File: config.mk
export PLATFORM = asap7
export DESIGN_NAME = grf_wb_arbiter
export DESIGN_NICKNAME = d
export VERILOG_FILES = /design/src/rtl/grf_wb_arbiter.sv
export SDC_FILE = /design/constraint.sdc
export NUM_CORES = 1
export LEC_CHECK = 0
export BUFFER_PORTS_ARGS = -buffer_cell BUFx2_ASAP7_75t_R
export CAP_MARGIN = 30
export CORE_MARGIN = 1.5
export CORE_UTILIZATION = 53
export CORNER = TC
export DETAILED_ROUTE_END_ITERATION = 10
export PLACE_DENSITY_LB_ADDON = 0.3
export SLEW_MARGIN = 40
export SYNTH_ARGS = -nofsm -noshare
export SYNTH_HDL_FRONTEND = slang
export SYNTH_SLANG_ARGS = --single-unit
File: constraint.sdc
# times in ps, capacitances in fF
create_clock -name clk -period 284 [get_ports clk]
set_clock_uncertainty 10 [all_clocks]
set_input_delay 28.4 -clock clk [delete_from_list [all_inputs] [get_ports clk]]
set_output_delay 28.4 -clock clk [all_outputs]
set_load 10 [all_outputs]
File: src/rtl/grf_wb_arbiter.sv
// Write-port arbiter for the 32x32 GRF: merges the in-order W stage (port 0) with a
// FIFO-buffered long-latency writeback (port 1) and exports a pending-write scoreboard.
module grf_wb_arbiter #(
    parameter int DEPTH        = 4,
    parameter int STARVE_LIMIT = 3
) (
    input  logic                   clk,
    input  logic                   reset,
    input  logic                   p0_valid,
    input  logic [4:0]             p0_addr,
    input  logic [31:0]            p0_data,
    input  logic [31:0]            p0_pc,
    output logic                   p0_ready,
    input  logic                   p1_valid,
    input  logic [4:0]             p1_addr,
    input  logic [31:0]            p1_data,
    input  logic [31:0]            p1_pc,
    output logic                   p1_ready,
    output logic                   grf_we,
    output logic [4:0]             grf_a3,
    output logic [31:0]            grf_wd,
    output logic [31:0]            grf_pc,
    output logic [31:0]            pending,
    output logic [$clog2(DEPTH):0] fifo_count
);

    localparam int AW = $clog2(DEPTH);
    localparam int CW = AW + 1;
    localparam int WW = $clog2(STARVE_LIMIT + 1);
    localparam logic [CW-1:0] DEPTH_C = CW'(DEPTH);
    localparam logic [WW-1:0] LIMIT_C = WW'(STARVE_LIMIT);

    typedef enum logic [1:0] {
        SRC_NONE,
        SRC_P0,
        SRC_HEAD
    } src_e;

    logic [4:0]    mem_addr [DEPTH];
    logic [31:0]   mem_data [DEPTH];
    logic [31:0]   mem_pc   [DEPTH];
    logic [AW-1:0] rd_ptr;
    logic [AW-1:0] wr_ptr;
    logic [CW-1:0] count;
    logic [WW-1:0] wait_cnt;
    logic          empty;
    logic          full;
    logic          force_head;
    logic          push;
    logic          pop;
    src_e          src;

    assign empty      = (count == '0);
    assign full       = (count == DEPTH_C);
    assign force_head = (wait_cnt >= LIMIT_C) && !empty;
    assign p0_ready   = !reset && !force_head;
    assign p1_ready   = !reset && !full;
    assign push       = p1_valid && p1_ready;
    assign pop        = (src == SRC_HEAD);
    assign fifo_count = count;

    // NOTE: every signal written in always_comb gets a default first so no latch is inferred.
    always_comb begin
        src = SRC_NONE;
        if (force_head)    src = SRC_HEAD;
        else if (p0_valid) src = SRC_P0;
        else if (!empty)   src = SRC_HEAD;
    end

    // NOTE: storage is not reset; the pointers and count alone decide which slots are valid.
    always_ff @(posedge clk) begin
        if (push) begin
            mem_addr[wr_ptr] <= p1_addr;
            mem_data[wr_ptr] <= p1_data;
            mem_pc[wr_ptr]   <= p1_pc;
        end
    end

    // NOTE: sequential state uses non-blocking assignments so every flop samples pre-edge values.
    always_ff @(posedge clk) begin
        if (reset) begin
            rd_ptr <= '0;
            wr_ptr <= '0;
            count  <= '0;
        end else begin
            if (push) wr_ptr <= wr_ptr + AW'(1);
            if (pop)  rd_ptr <= rd_ptr + AW'(1);
            case ({push, pop})
                2'b10:   count <= count + CW'(1);
                2'b01:   count <= count - CW'(1);
                default: count <= count;
            endcase
        end
    end

    // Counts how long the current head has been passed over by port 0.
    always_ff @(posedge clk) begin
        if (reset || empty || pop) begin
            wait_cnt <= '0;
        end else if (wait_cnt != LIMIT_C) begin
            wait_cnt <= wait_cnt + WW'(1);
        end
    end

    always_ff @(posedge clk) begin
        if (reset) begin
            grf_we <= 1'b0;
            grf_a3 <= '0;
            grf_wd <= '0;
            grf_pc <= '0;
        end else begin
            case (src)
                SRC_HEAD: begin
                    grf_we <= 1'b1;
                    grf_a3 <= mem_addr[rd_ptr];
                    grf_wd <= mem_data[rd_ptr];
                    grf_pc <= mem_pc[rd_ptr];
                end
                SRC_P0: begin
                    grf_we <= 1'b1;
                    grf_a3 <= p0_addr;
                    grf_wd <= p0_data;
                    grf_pc <= p0_pc;
                end
                default: grf_we <= 1'b0;
            endcase
        end
    end

    // A slot is live when its distance from the read pointer is below the entry count.
    logic [AW-1:0] slot_off;
    logic [AW-1:0] slot_idx;

    always_comb begin
        pending  = '0;
        slot_off = '0;
        slot_idx = '0;
        for (int i = 0; i < DEPTH; i++) begin
            slot_idx = AW'(i);
            slot_off = slot_idx - rd_ptr;
            if ({1'b0, slot_off} < count) pending[mem_addr[slot_idx]] = 1'b1;
        end
        if (grf_we) pending[grf_a3] = 1'b1;
        pending[0] = 1'b0;
    end

endmodule

==> results.yml, run 1 <==
global_route:
  grt.overflow.total: 0
  grt_pass1_vias: 21000
  grt_pass1_wl_mm: 10.9
  grt_max_degree: 48
  grt_usage_pct: 13.5
clock_tree:
  clkLatencyLatePin_ps: 94
  cts_root_buffer: "BUFx8"
  cts_inserted_buffers: 20
  clkSinkCount: 357
  cts.htree.levels: 1
  cts_tree: "done"
  clk_pin_slew_ps: 22
  ctsLongestPathBuffers: 3
power:
  p_comb_share_pct: 41.1
  seq_power_share_pct: 40.2
  p_leak_uw: 0.354
  p_per_area_nw_per_um2: 17000
  clkPwrFrac_pct: 18.8
  switchingPower_uw: 2050
  p_sw_share_pct: 34.9
  ir_worst_vdd_uv: 9570
  p_int_uw: 3830
route:
  wl_per_cell_um: 2.60
  first_iter_violations: 565
  route.detailed.drc: 0
  vias: 23000
  viasPerCell: 7.86
  drt-total-wl_mm: 7.62
  postRouteAntennaNets: 0
  firstDrtPassIters: 4
worst_setup_path:
  path_class: "reg -> out"
  crit_slowest_cell: "DFFHQNx1"
  reg2reg_to: "mem_data[0][12]$_DFFE_PP_"
  cp_max_fo: 5
  cp.required_ps: 246
  worstSetupEndpoint: "pending[21]"
  startpoint_type: "register"
  ff2ff_path_depth: 9
  end_kind: "output pin"
  regToRegSetupSlack_ps: -49
  r2r_start: "fifo_count[0]$_SDFFE_PP0P_"
  cp_slowest_stage_delay_ps: 59
  cp_cell_sequence: "BUFx3 > AND2x2 > AO221x2 > AND2x4 > AO222x2 > OR3x2 > BUFx6f"
  arrival_ps: 375
  critPathLaunch: "rd_ptr[0]$_SDFFE_PP0P_"
logic_synthesis:
  synth_compound_area_share_pct: 22.0
  synth_common_cells: "DFFHQNx1 (357), AO21x1 (279), INVx1 (226)"
  synth_area_um2: 257
  yosysWarningCount: 1
  synth_xor_area_share_pct: 0.437
  avgSynthCellArea_um2: 0.123
  synthesis.nets: 2224
  yosysTopAreaCellShare_pct: 40.5
  yosysUniqueCellTypes: 36
  ys_seq_elements: 357
  synth.most_common_cell: "DFFHQNx1"
  synth_comb_area_leader: "simple AND/OR/NAND/NOR gates"
  synth_ff_type: "DFFHQNx1"
  synth_seq_area_share_pct: 40.5
  synth_fa_ha_area_share_pct: 0
  ys_async_sr_fraction_pct: 0
  netlist_top_cells_area: "DFFHQNx1 (41%), AO21x1 (9.5%), AND4x1 (7.2%)"
  synth_cells: 2082
  synth_area_leader_cell: "DFFHQNx1"
  yosys.area_share.simple_pct: 27.3
placed_design:
  place_area_um2: 281
  gp_congestion: 0.610
  dp_cells: 2443
  portBuffers: 247
  place_ws_ps: -50.0
  hpwl_mm: 4.47
hold_path:
  hold_path_class: "in -> reg"
final_layout:
  fin_area_um2: 347
  drive_gt1_share_pct: 48.4
  instances_no_fill: 2930
  final_nets: 2896
  fillers: 2164
  diodes: 0
  areaGrowthSynthToFinish_pct: 35.0
floorplan:
  initial_core_util_pct: 53.5
  ios: 249
  dieArea_um2: 626
  dieHeight_um: 25.0
  die_w_um: 25.0
  design.core.area_um2: 481
  std_cell_rows: 81
sta:
  tightest_slew_ps: 106
  rsz0062_at_grt: "true"
  whs_ps: 1.82
  setup_violations: 358
  relSlewSlack_pct: 66.9
  max_freq_ghz: 2.42
  hold_viol: 0
  tns_ps: -12719
  setup_ws_ps: -129
  post-route-min-period_ps: 413
  slew_viol_final: 0
  fin_crit_sh_pct: 145
flow_run:
  drv_cap: 0
status:
  violations: "negative setup slack"
  status: "finished, violations left"
-- flip-flops by register name, indices dropped and copies added (netlist names), named ones only --
register    count
grf_wd         32
mem_addr       20
rd_ptr          2
grf_a3          5
fifo_count      3
wait_cnt        2
grf_pc         32
mem_pc        128
wr_ptr          2
mem_data      128
grf_we          1
-- power by group through the flow --
stage / Clock (uW) / Combinational [uW] / Sequential, uW
5_1_grt: 1140 / 2490 / 2380
3_5_place_dp: 0 / 2050 / 2360
2_1_floorplan: 0 / 1670 / 2330
3_3_place_gp: 0 / 2030 / 2350
4_1_cts: 1100 / 2250 / 2310
6_report: 1100 / 2410 / 2360
-- logic make-up after synthesis --
| logic type | after synthesis |
|---|---|
| AOI/OAI and AO/OA | 542 |
| xor gates and xnor gates | 7 |
| and+or+nand+nor | 760 |
| other | 1 |
| buffers and inverters | 415 |
| DFF | 357 |
-- routing by layer --
metal  GRT usage, %  wire length [um]  vias to the layer above
M3             28.9              3890                     1854
M4             2.92               915                      257
M7                0                 0                        -
M2             30.0              2530                    12300
M6                0                 0                        0
M1                -                 -                     8627
M5             3.30               293                        0
-- final cells by class --
class,instances,area (um2),area share [%]
Clock buffer,30,7.70,2.22
Clock inverter,6,0.510,0.147
Inverter,228,10.1,2.93
Multi-Input combinational cell,1315,138,39.7
Sequential cell,357,104,30.0
Tap cell,162,4.72,1.36
Tie cell,1,0.0437,0.0126
Timing Repair Buffer,831,81.7,23.6
-- worst max-delay path, delay by kind of cell (launching register included) --
| kind | cells | cell delay (ps) |
|---|---|---|
| flip-flops | 1 | 59 |
| AND/OR/NAND/NOR | 3 | 86 |
| AO/OA/AOI/OAI | 2 | 84 |
| buffers and inverters | 2 | 52 |
-- how the worst min path moves through the flow --
| stage | startpoint | cells past startpoint | to | slack [ps] |
|---|---|---|---|---|
| after floorplan | p0_valid | 1 | wait_cnt[1]$_SDFFE_PP0N_ | 21 |
| after global placement | p1_pc[29] | 2 | mem_pc[0][29]$_DFFE_PP_ | 48 |
| after detailed placement | p1_pc[22] | 2 | mem_pc[1][22]$_DFFE_PP_ | 49 |
| after CTS | p1_data[7] | 5 | mem_data[1][7]$_DFFE_PP_ | 0.07 |
| after global routing | p1_data[27] | 5 | mem_data[1][27]$_DFFE_PP_ | 0.5 |
| final | p1_data[29] | 5 | mem_data[1][29]$_DFFE_PP_ | 2 |
-- cell usage in the layout (no fill, tap or decap), types with 9 or more instances in the layout --
master    Yosys  layout
AND2x2       52      44
AND2x4        0      10
AND3x1       50      47
AND4x1      181     181
AO21x1      279     277
AO221x1      19      18
AO32x1       71      71
BUFx12f       2      56
BUFx16f       0      20
BUFx2       154     578
BUFx3        18      74
BUFx4f        2      19
BUFx6f       11     102
DFFHQNx1    357     353
INVx1       226     219
NAND2x1     145     140
NOR2x1      141      18
NOR2x2        0     123
OA211x2     140     140
OR2x2        71      70
OR3x1        98      78
OR3x2         0      20
OR4x2         0       9
-- repair_timing --
action,CTS,global route
cloned,38,20
endpoints found under the setup margin,376,382
hold buffers,362,4
gates resized for setup,234,243
pin swaps,47,86
setup buffers,21,19
endpoints found under the hold margin,356,5
-- through the flow --
stage | util, % | total power (uW)
after floorplan | - | 4000
after global placement | 58.5 | 4380
after detailed placement | 58.5 | 4400
after CTS | 69.1 | 5660
after global routing | 72.1 | 6010
final | 72.1 | 5880
No activity file was read; power rests on OpenSTA's default activity.
==> inputs of run 2 (changes only) <==
--- a/config.mk
+++ b/config.mk
@@ -12,6 +12,7 @@
 export CORNER = TC
 export DETAILED_ROUTE_END_ITERATION = 10
 export PLACE_DENSITY_LB_ADDON = 0.3
+export SETUP_SLACK_MARGIN = 10.0
 export SLEW_MARGIN = 40
 export SYNTH_ARGS = -nofsm -noshare
 export SYNTH_HDL_FRONTEND = slang
==> results.yml, run 2 (synthesis results as in run 1) <==
status:
  status: "finished, violations left"
  violations: "negative setup slack"
sta:
  tns_ps: -19010
  relSlewSlack_pct: 32.6
  setup_ws_ps: -130
  setup_violations: 383
  whs_ps: 3.03
  fin_crit_sh_pct: 146
  hold_viol: 0
  slew_viol_final: 0
  post-route-min-period_ps: 414
  rsz0062_at_grt: "true"
  max_freq_ghz: 2.42
  tightest_slew_ps: 216
route:
  drt-total-wl_mm: 8.04
  vias: 23800
  postRouteAntennaNets: 0
  firstDrtPassIters: 4
  route.detailed.drc: 0
  wl_per_cell_um: 2.68
  viasPerCell: 7.93
  first_iter_violations: 612
clock_tree:
  ctsLongestPathBuffers: 3
  cts.htree.levels: 1
  cts_inserted_buffers: 20
  cts_root_buffer: "BUFx8"
  clkLatencyLatePin_ps: 93
  cts_tree: "done"
  clk_pin_slew_ps: 19
  clkSinkCount: 357
placed_design:
  hpwl_mm: 4.35
  gp_congestion: 0.601
  place_area_um2: 281
  portBuffers: 247
power:
  finalPower_uw: 5880
  p_per_area_nw_per_um2: 16600
  p_leak_uw: 0.375
  ir_worst_vdd_uv: 12800
global_route:
  grt_pass1_wl_mm: 11.4
  grt_usage_pct: 14.1
  grt_pass1_vias: 21400
  grt_max_degree: 55
  grt.overflow.total: 0
final_layout:
  finish.utilization_pct: 73.5
  drive_gt1_share_pct: 47.2
  final_cell_mix: "BUFx2 (593), DFFHQNx1 (353), AO21x1 (277), INVx1 (218), AND4x1 (181)"
  final_nets: 2963
  final_common_cell: "BUFx2"
  fin_area_um2: 353
  diodes: 0
  areaGrowthSynthToFinish_pct: 37.6
  top_regs: "mem_data (128), mem_pc (128)"
hold_path:
  hold_path_class: "in -> reg"
floorplan:
  std_cell_rows: 81
  die_w_um: 25.0
  ios: 249
  dieHeight_um: 25.0
  dieArea_um2: 626
  initial_core_util_pct: 53.5
  design.core.area_um2: 481
worst_setup_path:
  startpoint_type: "register"
  cp.required_ps: 246
  end_kind: "output pin"
  arrival_ps: 375
  cp_max_fo: 6
  path_class: "reg -> out"
flow_run:
  drv_cap: 0
-- run 2: report_power, final --
| group | switching [uW] | internal (uW) | total [uW] |
|---|---|---|---|
| clock | 538 | 565 | 1100 |
| combinational | 1260 | 1190 | 2450 |
| sequential | 237 | 2090 | 2330 |
| total | 2040 | 3840 | 5880 |
-- run 2: timing repair --
item / CTS / global route
setup buffers: 37 / 40
hold buffers: 371 / 11
cloned: 54 / 27
pin swaps: 66 / 106
endpoints found under the hold margin: 356 / 16
setup endpoints to repair: 385 / 391
resized for setup: 302 / 168
-- run 2: worst paths after layout --
kind	slack, ps	end	cells past startpoint	start
setup / recovery	-130	pending[1]	8	fifo_count[0]$_SDFFE_PP0P_
hold / removal	3	mem_data[1][26]$_DFFE_PP_	5	p1_data[26]
setup reg to reg	-62	mem_data[0][17]$_DFFE_PP_	11	fifo_count[1]$_SDFFE_PP0P_
hold reg to reg	53	grf_pc[14]$_SDFFE_PP0P_	2	grf_pc[14]$_SDFFE_PP0P_
-- run 2: cell type report --
| cell class | count | area [um2] |
|---|---|---|
| multi-input combinational | 1313 | 133 |
| fill | 2105 | 127 |
| sequential | 357 | 104 |
| timing repair buffer | 900 | 92.9 |
| inverter | 228 | 10.2 |
| clock buffer | 31 | 7.64 |
| tap | 162 | 4.72 |
| clock inverter | 5 | 0.685 |
| tie | 1 | 0.0437 |
-- run 2: layer usage --
| metal | part of all wire (%) | wire length (um) | track usage (%) |
|---|---|---|---|
| M2 | 32 | 2570 | 31.6 |
| M3 | 50 | 4000 | 30.0 |
| M4 | 15 | 1170 | 3.81 |
| M5 | 3.8 | 302 | 3.10 |
| M6 | 0 | 0 | 0 |
| M7 | 0 | 0 | 0 |
-- run 2: through the flow --
stage	setup slack, ps	std cells
floorplan	-42.1	2082
global placement	-46.4	2437
detailed placement	-50.0	2437
CTS	-128	2934
global route	-141	2997
finish	-130	2997
-- run 2: worst max-delay path, cell delays in order (launching register included) --
cell	delay (ps)
DFFHQNx1	63
BUFx6f	27
OR3x1	19
AO31x2	29
BUFx6f	25
NOR3x2	22
AO21x1	28
OR4x2	43
BUFx6f	26
==> inputs of run 3 (changes only) <==
--- a/config.mk
+++ b/config.mk
@@ -11,7 +11,7 @@
 export CORE_UTILIZATION = 53
 export CORNER = TC
 export DETAILED_ROUTE_END_ITERATION = 10
-export PLACE_DENSITY_LB_ADDON = 0.3
+export PLACE_DENSITY = 0.85
 export SETUP_SLACK_MARGIN = 10.0
 export SLEW_MARGIN = 40
 export SYNTH_ARGS = -nofsm -noshare
==> results.yml, run 3 (synthesis results as in run 1) <==
status:
  status: "finished, violations left"
  violations: "negative setup slack"
floorplan:
  design.core.area_um2: 481
  ios: 249
  dieArea_um2: 626
  initial_core_util_pct: 53.5
  std_cell_rows: 81
  dieHeight_um: 25.0
  die_w_um: 25.0
final_layout:
  areaGrowthSynthToFinish_pct: 31.3
  final_nets: 2884
  fin_area_um2: 337
  instances_no_fill: 2916
  drive_gt1_share_pct: 44.0
  diodes: 0
  final_common_cell: "BUFx2"
  top_regs: "mem_data (128), mem_pc (128)"
  final_cell_mix: "BUFx2 (571), DFFHQNx1 (352), AO21x1 (277), INVx1 (218), AND4x1 (181)"
worst_setup_path:
  cp_max_fo: 8
  worstSetupEndpoint: "pending[19]"
  reg2reg_to: "grf_wd[1]$_SDFFE_PP0P_"
  cp_cell_sequence: "OA211x2 > AO31x2 > BUFx6f > NOR3x2 > AO222x2 > OR3x2 > BUFx6f"
  regToRegSetupSlack_ps: -62
  r2r_start: "fifo_count[1]$_SDFFE_PP0P_"
  cp.required_ps: 246
  critPathLaunch: "rd_ptr[0]$_SDFFE_PP0P_"
  startpoint_type: "register"
  ff2ff_path_depth: 12
  crit_slowest_cell: "DFFHQNx2"
  path_common_cell: "BUFx6f"
  end_kind: "output pin"
  cp_slowest_stage_delay_ps: 73
  arrival_ps: 374
  path_class: "reg -> out"
global_route:
  grtUsagem4_pct: 3.61
  grt_pass1_vias: 21600
  grt.overflow.total: 0
  grt_usage_pct: 14.4
  use_m3_pct: 31.2
  grt_max_degree: 68
  grt_pass1_wl_mm: 11.6
  grt_util_m2_pct: 31.5
  top_usage_layer: "M2"
placed_design:
  portBuffers: 247
  hpwl_mm: 4.49
  dp_cells: 2431
  place_area_um2: 280
  gp_congestion: 0.630
route:
  viasPerCell: 8.11
  postRouteAntennaNets: 0
  m4_length_mm: 1.16
  drt-total-wl_mm: 7.77
  wl_per_cell_um: 2.66
  route.detailed.drc: 0
  routed-wl-m3_mm: 3.89
  vias: 23600
  wl_m2_mm: 2.40
  first_iter_violations: 639
  firstDrtPassIters: 5
hold_path:
  hold_path_class: "in -> reg"
  whs_path_depth: 5
sta:
  tightest_slew_ps: 164
  slew_viol_final: 0
  relSlewSlack_pct: 48.6
  fin_crit_sh_pct: 145
  whs_ps: 3.97
  setup_ws_ps: -129
  rsz0062_at_grt: "true"
  post-route-min-period_ps: 413
  max_freq_ghz: 2.42
  hold_viol: 0
  setup_violations: 387
power:
  p_leak_uw: 0.349
  ir_worst_vdd_uv: 9940
  p_per_area_nw_per_um2: 17100
clock_tree:
  clkLatencyLatePin_ps: 90
  clkSinkCount: 357
  cts_root_buffer: "BUFx8"
  cts_tree: "done"
  cts_inserted_buffers: 19
  clk_pin_slew_ps: 19
  ctsLongestPathBuffers: 3
  cts.htree.levels: 1
flow_run:
  drv_cap: 0
## run 3: cell type report
type	instances	area, um2
Clock buffer	29	7.77
Timing Repair Buffer	822	79.1
Sequential cell	357	104
Fill cell	2022	143
Tap cell	162	4.72
Inverter	228	10.3
Tie cell	1	0.0437
Multi-Input combinational cell	1313	131
Clock inverter	4	0.569
## run 3: metrics by stage
stage | TNS (ps) | power [uW] | utilization (%) | setup slack [ps]
6_report | -16407 | 5770 | 70.2 | -129
5_1_grt | -19643 | 5890 | 70.2 | -140
3_3_place_gp | -3884 | 4360 | 58.3 | -50.9
2_1_floorplan | -1013 | 4030 | - | -42.1
3_5_place_dp | -5443 | 4400 | 58.3 | -57.8
4_1_cts | -14291 | 5710 | 69.9 | -128
## run 3: critical path: cells and delay by family (launching register included)
family | cells | cell delay (ps)
buffers and inverters | 2 | 49
and+or+nand+nor | 2 | 54
AOI/OAI and AO/OA | 3 | 110
DFF | 1 | 73
## run 3: layer usage
| metal | vias to the layer above | part of all wire (%) |
|---|---|---|
| M7 | - | 0 |
| M6 | 0 | 0.039 |
| M5 | 4 | 4.0 |
| M4 | 351 | 15 |
| M3 | 2305 | 50 |
| M2 | 12400 | 31 |
| M1 | 8598 | - |
## run 3: worst min path at each step
stage | start | end | slack, ps
3_5_place_dp | p1_data[26] | mem_data[1][26]$_DFFE_PP_ | 47
3_3_place_gp | p1_data[7] | mem_data[1][7]$_DFFE_PP_ | 47
5_1_grt | p1_data[9] | mem_data[1][9]$_DFFE_PP_ | 0.05
2_1_floorplan | p0_valid | wait_cnt[1]$_SDFFE_PP0N_ | 21
4_1_cts | p1_data[15] | mem_data[1][15]$_DFFE_PP_ | 0.1
6_report | p1_data[19] | mem_data[1][19]$_DFFE_PP_ | 4
## run 3: power by group
group	switching, uW	leakage (uW)	internal [uW]
sequential	224	0.0810	2090
clock	525	0.0125	582
combinational	1250	0.255	1100
total	2000	0.349	3770
## run 3: repair_timing
action                                  CTS  global route
pin swaps                                62            17
resized for setup                       306            13
hold buffers                            357             2
endpoints found under the setup margin  384           391
cloned                                   46             0
endpoints found under the hold margin   356             2
setup buffers                            44             3
